### src/rtl/fetch_unit.sv
// Instruction fetch: one outstanding imem request, DEPTH-entry buffer to decode; ack->inst_valid is 1 cycle.
// Issue stalls while the buffer is full or fetch_err is set; pc_load flushes and redirects at the same edge.
module fetch_unit #(
  parameter int          DEPTH    = 2,
  parameter logic [31:0] RESET_PC = 32'h0000_0000
) (
  input  logic        clk,
  input  logic        rst,
  input  logic [31:0] pc_in,
  input  logic        pc_load,
  output logic        imem_req,
  output logic [31:0] imem_addr,
  input  logic        imem_ack,
  input  logic [31:0] imem_rdata,
  output logic        inst_valid,
  input  logic        inst_ready,
  output logic [31:0] inst,
  output logic [31:0] inst_pc,
  output logic        fetch_err
);

  localparam int AW = (DEPTH > 1) ? $clog2(DEPTH) : 1;
  localparam logic [AW-1:0] PTR_ONE   = AW'(1);
  localparam logic [AW:0]   CNT_ONE   = (AW+1)'(1);
  localparam logic [AW:0]   CNT_DEPTH = (AW+1)'(DEPTH);

  typedef enum logic [1:0] {IDLE, REQ, DROP} state_t;

  state_t        r_state;
  logic [31:0]   r_fa;
  logic          r_imem_req;
  logic [31:0]   r_imem_addr;
  logic          r_fetch_err;
  logic [31:0]   r_buf_inst [DEPTH];
  logic [31:0]   r_buf_pc   [DEPTH];
  logic [AW-1:0] r_wr_ptr;
  logic [AW-1:0] r_rd_ptr;
  logic [AW:0]   r_count;

  logic w_push;
  logic w_pop;
  logic w_issue;

  assign w_pop   = (r_count != '0) && inst_ready;
  assign w_push  = (r_state == REQ) && imem_ack && !pc_load;
  // Only issue from IDLE, so no request is in flight and count alone bounds the buffer.
  assign w_issue = (r_state == IDLE) && !pc_load && !r_fetch_err && (r_count < CNT_DEPTH);

  always_ff @(posedge clk or negedge rst) begin
    if (!rst) begin
      r_state     <= IDLE;
      r_fa        <= RESET_PC;
      r_imem_req  <= 1'b0;
      r_imem_addr <= 32'h0;
      r_fetch_err <= 1'b0;
    end else begin
      if (pc_load) begin
        r_fa        <= pc_in;
        r_fetch_err <= (pc_in[1:0] != 2'b00);
      end
      case (r_state)
        IDLE: begin
          if (w_issue) begin
            r_state     <= REQ;
            r_imem_req  <= 1'b1;
            r_imem_addr <= r_fa;
          end
        end
        REQ: begin
          if (imem_ack) begin
            r_state    <= IDLE;
            r_imem_req <= 1'b0;
            if (!pc_load) r_fa <= r_fa + 32'd4;
          end else if (pc_load) begin
            r_state <= DROP;
          end
        end
        DROP: begin
          // Request stays up on the old address until memory completes it; the data is thrown away.
          if (imem_ack) begin
            r_state    <= IDLE;
            r_imem_req <= 1'b0;
          end
        end
        default: begin
          r_state    <= IDLE;
          r_imem_req <= 1'b0;
        end
      endcase
    end
  end

  always_ff @(posedge clk or negedge rst) begin
    if (!rst) begin
      r_wr_ptr <= '0;
      r_rd_ptr <= '0;
      r_count  <= '0;
      for (int i = 0; i < DEPTH; i++) begin
        r_buf_inst[i] <= 32'h0;
        r_buf_pc[i]   <= 32'h0;
      end
    end else if (pc_load) begin
      r_wr_ptr <= '0;
      r_rd_ptr <= '0;
      r_count  <= '0;
    end else begin
      if (w_push) begin
        r_buf_inst[r_wr_ptr] <= imem_rdata;
        r_buf_pc[r_wr_ptr]   <= r_fa;
        r_wr_ptr             <= r_wr_ptr + PTR_ONE;
      end
      if (w_pop) r_rd_ptr <= r_rd_ptr + PTR_ONE;
      case ({w_push, w_pop})
        2'b10:   r_count <= r_count + CNT_ONE;
        2'b01:   r_count <= r_count - CNT_ONE;
        default: r_count <= r_count;
      endcase
    end
  end

  assign imem_req   = r_imem_req;
  assign imem_addr  = r_imem_addr;
  assign fetch_err  = r_fetch_err;
  assign inst_valid = (r_count != '0);
  assign inst       = r_buf_inst[r_rd_ptr];
  assign inst_pc    = r_buf_pc[r_rd_ptr];

endmodule
### config.mk
export PLATFORM = asap7
export DESIGN_NAME = fetch_unit
export DESIGN_NICKNAME = d
export VERILOG_FILES = /design/src/rtl/fetch_unit.sv
export SDC_FILE = /design/constraint.sdc
export NUM_CORES = 1
export LEC_CHECK = 0
export BUFFER_PORTS_ARGS = -buffer_cell BUFx4_ASAP7_75t_R
export CAP_MARGIN = 5
export CORE_UTILIZATION = 45
export CORNER = BC
export DETAILED_ROUTE_END_ITERATION = 10
export PLACE_DENSITY = 0.7
export SLEW_MARGIN = 10
export SYNTH_ARGS = -nofsm -noshare
export SYNTH_HDL_FRONTEND = slang
export SYNTH_SLANG_ARGS = --single-unit
### constraint.sdc
# times in ps, capacitances in fF
create_clock -name clk -period 270 [get_ports clk]
set_clock_uncertainty 5 [all_clocks]
set_input_delay 40.5 -clock clk [delete_from_list [all_inputs] [get_ports clk]]
set_output_delay 40.5 -clock clk [all_outputs]
set_load 1 [all_outputs]
==> results of run 1 <==
-- synthesized netlist by cell type --
library cell	n
DFFASRHQNx1	200
OA21x2	136
NAND2x1	131
INVx1	108
AO21x1	89
BUFx2	75
AND2x2	53
AND3x1	41
NOR2x1	38
AOI21x1	34
OR4x1	23
OR3x1	19
XOR2x2	13
OAI21x1	11
OA211x2	8
OR2x2	8
BUFx3	7
NOR3x1	5
AOI211x1	3
OR5x1	3
AND4x1	2
NAND3x1	2
AND5x1	1
AOI221x1	1
BUFx4f	1
BUFx6f	1
MAJx2	1
OR3x2	1
TIEHIx1	1
-- worst register-to-register path: cells and delay by family (launching register included) --
| kind | cells | stage delay [ps] |
|---|---|---|
| buffers and inverters | 2 | 38 |
| and+or+nand+nor | 2 | 100 |
| DFF | 1 | 56 |
| AOI/OAI and AO/OA | 2 | 48 |
-- kinds of logic (layout without fill, tap and decap cells) --
family	count (synthesis)	after routing	synth area share, %
flip-flops	200	200	51.46
AND/OR/NAND/NOR	327	327	20.10
XOR/XNOR	13	13	1.415
buffers and inverters	192	471	7.511
adder cells (fa/ha/maj)	1	1	0.08906
other	1	200	0.02969
AO/OA/AOI/OAI	282	282	19.40
-- final timing paths --
check / end / cells after the start / slack, ps / start
setup / recovery: inst[2] / 6 / 1 / r_rd_ptr
hold / removal: r_buf_inst[40] / 2 / 3 / rst
setup reg to reg: r_fa[30] / 6 / 11 / r_state[1]
hold reg to reg: r_buf_pc[33] / 1 / 35 / r_buf_pc[33]
max in group asynchronous: r_buf_pc[34] / 3 / 174 / rst
min in group clk: r_fa[17] / 4 / 4 / pc_in[17]
-- cell type report --
type	instances	share of cell area, %
clock buffers	19	1.982
clock inverters	13	1.620
inverters	108	2.442
multi-input cells	623	31.68
flip-flops and latches	200	39.19
well taps	132	1.990
tie cells	200	4.522
repair buffers	331	16.57
-- flip-flops by register name, summed over array words and instances, names as in the netlist --
name and flops:
imem_addr 32, r_count 2, fetch_err 1, r_fa 32, imem_req 1, r_state 2, r_wr_ptr 1, r_buf_inst 64
r_rd_ptr 1, r_buf_pc 64
-- power by group --
group,leakage [nW],internal [W],switching [W]
combinational,77.3,0.000869,0.000508
sequential,23.3,0.00136,0.000208
clock,4.84,0.000442,0.000474
total,105,0.00267,0.00119
-- per-stage QoR --
stage	area [um2]	setup TNS, ps	instances	total power [W]	setup WS [ps]
floorplan	156.0	0	1215	0.002375	32.32
finish	193.4	0	1626	0.003863	1.430
global placement	175.6	0	1473	0.002899	28.07
CTS	190.8	0	1611	0.003854	0.8497
global route	193.4	-10.11	1626	0.003984	-1.823
detailed placement	175.6	0	1473	0.002909	24.59
-- repair_timing --
action | in CTS | in global routing
resized for setup | 2 | 12
hold buffers | 102 | 2
pin swaps | 0 | 9
gates cloned | 2 | 2
setup endpoints to repair | 16 | 39
hold endpoints to repair | 146 | 2
setup buffers | 2 | 11
-- cells in the final DEF (no fill, tap or decap), types with 11 or more instances in the layout --
master / synthesis / layout
INVx1: 108 / 108
XOR2x2: 13 / 13
AOI21x1: 34 / 34
BUFx6f: 1 / 15
AND3x1: 41 / 41
AND2x2: 53 / 53
OR4x1: 23 / 23
NAND2x1: 131 / 120
BUFx10: 0 / 16
OR3x1: 19 / 19
TIEHIx1: 1 / 200
NOR2x1: 38 / 37
DFFASRHQNx1: 200 / 200
BUFx4: 0 / 168
BUFx3: 7 / 39
OAI21x1: 11 / 11
AO21x1: 89 / 89
OA21x2: 136 / 136
NAND2x2: 0 / 11
BUFx2: 75 / 104
-- routing by layer --
metal / GRT usage, % / vias to the layer above
M3: 19.57 / 648
M1: - / 4022
M5: 2.270 / 0
M2: 24.27 / 6096
M7: 0 / -
M6: 0 / 0
M4: 2.934 / 92
==> results_dict.tcl, run 1 <==
set metrics [dict create \
    num_rows 66 \
    grt_max_degree 61 \
    finalHoldViolations 0 \
    finalSetupViolCount 0 \
    worstPathRequired_ps 225 \
    crit_family "buffers and inverters" \
    cp_max_fo 49 \
    netlist_area_um2 147.3 \
    dieArea_um2 403.8 \
    path_class "register to primary output" \
    crit_slowest_cell "DFFASRHQNx1" \
    hpwl_mm 2.178 \
    period_share_pct 99.47 \
    rsz0062_at_grt "yes" \
    synth_area_leaders "DFFASRHQNx1 (51%), OA21x2 (9.4%), NAND2x1 (7.8%)" \
    multi_input_area_um2 61.28 \
    drc 0 \
    area_growth_syn_to_layout_pct 31.30 \
    synth-seq-area-share_pct 51.46 \
    numClockSinks 200 \
    wl_m4_um 345 \
    synth-seq-cells 200 \
    synth.avg_cell_area_um2 0.1450 \
    drt-m2-wl_mm 1.261 \
    worstSetupEndpointType "primary output" \
    drt-initial-drc-count 258 \
    synthDistinctLibCells 29 \
    wire_per_inst_um 2.049 \
    max_freq_mhz 3723 \
    worst-path-buf-inv 4 \
    yosysTopAreaCellShare_pct 51.46 \
    num_antenna_cells 0 \
    yosys_warnings 1 \
    status "finished, final reports clean" \
    cts_tree "done" \
    root_buffer "BUFx4" \
    critPathMaxStageDelay_ps 46 \
    vdd_drop_max_v 0.006533 \
    grt_pass1_vias 10000 \
    ant_nets 0 \
    cellLeakagePower_nw 105.4 \
    port_buffers 167 \
    grt_overflow 0 \
    grt_util_all_layers_pct 9.982 \
    clock_latency_ps 66 \
    slew_violations 0 \
    cts.path.max_buffers 2 \
    seqCellArea_um2 75.82 \
    whs_ps 3.176 \
    cap_violations 0 \
    globalplace.congestion 0.5487 \
    htree_num_levels 4 \
    maxSlewHeadroom_pct 57.52 \
    synth_cells 1016 \
    die_w_um 20.09 \
    yosysTopAreaCell "DFFASRHQNx1" \
    die_y_um 20.09 \
    power_density_nw_per_um2 19970 \
    drive_above_1_share_pct 39.89 \
    crit_arrival_ps 223 \
    cts_made_buffers 17 \
    wl_mm 3.331 \
    max_slew.worst_pin.slew_ps 135.9 \
    hold_class "input pin to asynchronous set/reset pin" \
    dr.pass1.iters 3 \
    nets 1550 \
    cp-start-kind "register" \
    grt_pass1_wl_mm 5.212 \
    top_layer "M5" \
    n_fill_cell 1610 \
    start_util_pct 45.84 \
    vias_per_cell 6.678 \
    via_count 10860 \
    io-pin-count 168 \
    fin_util_pct 60.19 \
    path_cells "BUFx6f > BUFx3 > BUFx16f > NAND2x1 > OA21x2 > BUFx4" \
    wl_m3_mm 1.635 \
    fp.coreArea_um2 321.4 \
    clk_pin_slew_ps 17 \
    period_needed_ps 268.6 \
]
No activity file was read; power rests on OpenSTA's default activity.
==> inputs of run 2 (changes only) <==
Settings changed: PLACE_DENSITY 0.7 to 0.72.
Clock period 270 ps to 220 ps, I/O delays scaled along.
==> results_dict.tcl, run 2 (same netlist as run 1, synthesis figures left out) <==
set metrics [dict create \
    status "finished, violations left" \
    failed_checks "negative hold slack, negative setup slack" \
    crit_arrival_ps 211 \
    cellLeakagePower_nw 116.0 \
    dieArea_um2 403.8 \
    drc 0 \
    finalHoldViolations 1 \
    power_density_nw_per_um2 24370 \
    worstRegToRegCells 5 \
    via_count 11070 \
    die_w_um 20.09 \
    io-pin-count 168 \
    clock_latency_ps 64 \
    grt_util_all_layers_pct 10.11 \
    multi_input_area_um2 61.94 \
    root_buffer "BUFx4" \
    setup_slack_ps -29.31 \
    ant_nets 0 \
    r2r_slack_ps 0.5 \
    grt_max_degree 41 \
    cts_tree "done" \
    worstPathRequired_ps 182 \
    path_class "register to primary output" \
    cts.path.max_buffers 2 \
    largestRegisters "r_buf_inst (64), r_buf_pc (64)" \
    seqCellArea_um2 75.82 \
    htree_num_levels 4 \
    r2r_end "r_fa[18]" \
    port_buffers 167 \
    hpwl_mm 2.244 \
    grt_pass1_wl_mm 5.312 \
    max_freq_mhz 4011 \
    drt-initial-drc-count 199 \
    max_slew.worst_pin.slew_ps 83.49 \
    final_cell_mix "DFFASRHQNx1 (200), TIEHIx1 (200), OA21x2 (136)" \
    whs_ps -1.394 \
    wire_per_inst_um 2.027 \
    globalplace.congestion 0.5592 \
    vdd_drop_max_v 0.007726 \
    clk_pin_slew_ps 15 \
    die_y_um 20.09 \
    area_growth_syn_to_layout_pct 34.95 \
    period_needed_ps 249.3 \
    rsz0062_at_grt "yes" \
    dr.pass1.iters 4 \
    start_util_pct 45.84 \
    finalSetupViolCount 64 \
    cp_max_fo 8 \
    vias_per_cell 6.626 \
    cts_made_buffers 17 \
    cap_violations 0 \
    num_rows 66 \
    reg2reg_from "r_fa[7]" \
    finalSetupTns_ps -1492 \
    period_share_pct 113.3 \
    dpl.cell_count 1500 \
    grt_overflow 0 \
    wl_mm 3.387 \
    grt_pass1_vias 10340 \
    cp-start-kind "register" \
    slew_violations 0 \
    fp.coreArea_um2 321.4 \
    numClockSinks 200 \
    nets 1596 \
    worstSetupEndpointType "primary output" \
    post_layout_nonfiller_instances 1671 \
    maxSlewHeadroom_pct 73.91 \
    hold_class "input pin to asynchronous set/reset pin" \
    drive_above_1_share_pct 42.43 \
    n_fill_cell 1633 \
    num_antenna_cells 0 \
]
-- run 2: cell count changes in the layout (fill, tap and decap cells not counted), moves of 4 or more --
cell	change
BUFx2	+11
BUFx4f	+5
NAND2x2	+11
BUFx4	-39
BUFx3	+25
NAND2x1	-11
CKINVDCx5p33	-4
CKINVDCx6p67	-4
BUFx12f	+8
BUFx6f	+40
-- run 2: layout make-up --
class | count | share of cell area, %
clock buffer | 22 | 2.112
tie | 200 | 4.400
clock inverter | 9 | 0.4033
multi-input combinational | 623 | 31.15
inverter | 108 | 2.376
sequential | 200 | 38.13
timing repair buffer | 377 | 19.49
tap | 132 | 1.936
-- run 2: what timing repair did --
action / CTS / global route
pin swaps: 14 / 20
gates cloned: 6 / 4
endpoints found under the hold margin: 121 / 2
hold buffers: 112 / 2
setup endpoints to repair: 71 / 113
setup buffers: 5 / 11
resized for setup: 57 / 72
-- run 2: layer usage --
metal,wire [um],GRT usage (%)
M7,0,0
M6,0,0
M5,90,2.250
M4,389,2.454
M3,1670,20.43
M2,1237,24.40
-- run 2: through the flow --
stage | setup slack (ps) | cell area (um2) | hold slack [ps] | util, % | total power, W
final | -29.31 | 198.8 | -1.394 | 61.86 | 0.004846
after global routing | -38.06 | 198.8 | 0.2360 | 61.86 | 0.004994
after floorplan | -14.74 | 156.2 | 11.10 | - | 0.002916
after global placement | -2.364 | 178.1 | 34.49 | 55.42 | 0.003569
after detailed placement | -5.800 | 178.1 | 34.86 | 55.42 | 0.003585
after CTS | -29.73 | 194.5 | 0.1896 | 60.50 | 0.004761
-- run 2: worst max-delay path by stage --
stage	from	end	slack, ps
floorplan	r_fa[5]	r_fa[24]	-15
global placement	r_fa[6]	r_fa[24]	-2
detailed placement	r_fa[6]	r_fa[18]	-6
CTS	r_rd_ptr	inst[31]	-30
global route	r_rd_ptr	inst[31]	-38
finish	r_rd_ptr	inst[31]	-29
-- run 2: report_power, final --
| group | total (W) | internal (W) | switching, W | leakage [nW] |
|---|---|---|---|---|
| Clock | 0.00107 | 0.000551 | 0.000514 | 4.54 |
| Combinational | 0.00184 | 0.00117 | 0.000670 | 88.1 |
| Sequential | 0.00194 | 0.00167 | 0.000265 | 23.3 |
-- run 2: critical path, cell delays in order (launching register included) --
cell	delay, ps
DFFASRHQNx1	49
BUFx3	24
BUFx6f	18
BUFx16f	17
OA21x2	17
BUFx4	18
==> inputs of run 3 (changes only) <==
Settings changed: CTS_BUF_LIST from default to BUFx2_ASAP7_75t_R.
==> results_dict.tcl, run 3 (same netlist as run 1, synthesis figures left out) <==
set metrics [dict create \
    status "finished, violations left" \
    failed_checks "negative setup slack" \
    rsz0062_at_grt "yes" \
    port_buffers 167 \
    wl_mm 3.425 \
    r2r_slack_ps -6 \
    grt_overflow 0 \
    grt_max_degree 41 \
    root_buffer "BUFx2" \
    die_w_um 20.09 \
    io-pin-count 168 \
    cap_violations 0 \
    worstSetupEndpointType "primary output" \
    p_seq_share_pct 43.0 \
    cp_max_fo 15 \
    hold_class "input pin to asynchronous set/reset pin" \
    dp_slack_ps -5.800 \
    finalSetupViolCount 67 \
    setup_slack_ps -35.43 \
    intPower_w 0.003052 \
    numClockSinks 200 \
    die_y_um 20.09 \
    grt_pass1_vias 10560 \
    dieArea_um2 403.8 \
    power_density_nw_per_um2 22350 \
    dpl.cell_count 1500 \
    cts.path.max_buffers 2 \
    max_freq_mhz 3915 \
    cellLeakagePower_nw 116.5 \
    path_class "register to primary output" \
    clock_latency_ps 66 \
    r2r_end "r_fa[18]" \
    period_needed_ps 255.4 \
    area_growth_syn_to_layout_pct 36.56 \
    start_util_pct 45.84 \
    vdd_drop_max_v 0.006849 \
    wire_per_inst_um 1.979 \
    final_cell_mix "DFFASRHQNx1 (200), TIEHIx1 (200), BUFx2 (190)" \
    worstPathRequired_ps 182 \
    p_clk_share_pct 14.1 \
    finalHoldViolations 0 \
    drc 0 \
    fin_util_pct 62.60 \
    ant_nets 0 \
    htree_num_levels 4 \
    p_comb_share_pct 43.0 \
    vias_per_cell 6.566 \
    dr.pass1.iters 3 \
    period_share_pct 116.1 \
    fp.coreArea_um2 321.4 \
    clk_pin_slew_ps 37 \
    nets 1656 \
    grt_util_all_layers_pct 10.18 \
    grt_pass1_wl_mm 5.359 \
    hpwl_mm 2.244 \
    cp-start-kind "register" \
    globalplace.congestion 0.5592 \
    cts_made_buffers 17 \
    p_sw_share_pct 32.14 \
    worstRegToRegCells 5 \
    via_count 11370 \
    cts_tree "done" \
    num_rows 66 \
    max_slew.worst_pin.slew_ps 85.00 \
    largestRegisters "r_buf_inst (64), r_buf_pc (64)" \
    drt-initial-drc-count 193 \
    crit_arrival_ps 217 \
    num_antenna_cells 0 \
    p_sw_w 0.001445 \
    reg2reg_from "r_fa[5]" \
    post_layout_nonfiller_instances 1731 \
    slew_violations 0 \
    n_fill_cell 1604 \
    drive_above_1_share_pct 44.97 \
    maxSlewHeadroom_pct 73.44 \
]
-- run 3: what timing repair did --
action | in CTS | in global routing
pin swaps | 16 | 28
resized for setup | 57 | 89
endpoints found under the hold margin | 121 | 20
hold buffers | 153 | 19
setup buffers | 10 | 8
gates cloned | 6 | 4
setup endpoints to repair | 83 | 97
-- run 3: through the flow --
| step | setup TNS, ps | power (W) | hold WS (ps) | area (um2) |
|---|---|---|---|---|
| floorplan | -36.05 | 0.002916 | 11.10 | 156.2 |
| global placement | -5.333 | 0.003569 | 34.49 | 178.1 |
| detailed placement | -14.12 | 0.003585 | 34.86 | 178.1 |
| CTS | -1944 | 0.004372 | 0.01175 | 195.3 |
| global route | -2592 | 0.004645 | 0.09354 | 201.2 |
| finish | -1822 | 0.004497 | 4.648 | 201.2 |
-- run 3: metal layers --
layer  global-route usage (%)  wire length [um]
M2                      24.11              1239
M7                          0                 0
M6                          0                 0
M5                      2.190                88
M4                      2.637               378
M3                      20.84              1718
-- run 3: worst max-delay path by stage --
stage	startpoint	to	slack (ps)	depth (start not counted)
floorplan	r_fa[5]	r_fa[24]	-15	7
global placement	r_fa[6]	r_fa[24]	-2	5
detailed placement	r_fa[6]	r_fa[18]	-6	5
CTS	r_rd_ptr	inst[31]	-37	5
global route	r_rd_ptr	inst[31]	-48	5
finish	r_rd_ptr	inst[0]	-35	5
-- run 3: layout make-up --
cell class	instances	area, um2	share of cell area, %
tap	132	3.849	1.913
clock buffer	18	1.312	0.6522
multi-input combinational	623	62.20	30.92
inverter	108	4.724	2.348
clock inverter	13	1.035	0.5145
tie	200	8.748	4.348
timing repair buffer	437	43.51	21.62
sequential	200	75.82	37.68
-- run 3: power groups by stage --
| stage | registers, W | clock network (W) | logic [W] |
|---|---|---|---|
| floorplan | 0.00191 | 0 | 0.00101 |
| global placement | 0.00193 | 0 | 0.00163 |
| detailed placement | 0.00194 | 0 | 0.00165 |
| CTS | 0.00191 | 0.000639 | 0.00182 |
| global route | 0.00195 | 0.000678 | 0.00202 |
| finish | 0.00193 | 0.000632 | 0.00193 |
-- run 3: critical path, stage by stage (launching register included) --
cell         delay (ps)
DFFASRHQNx1          54
BUFx3                24
BUFx24               24
NAND2x1              11
OA21x2               17
BUFx4                17
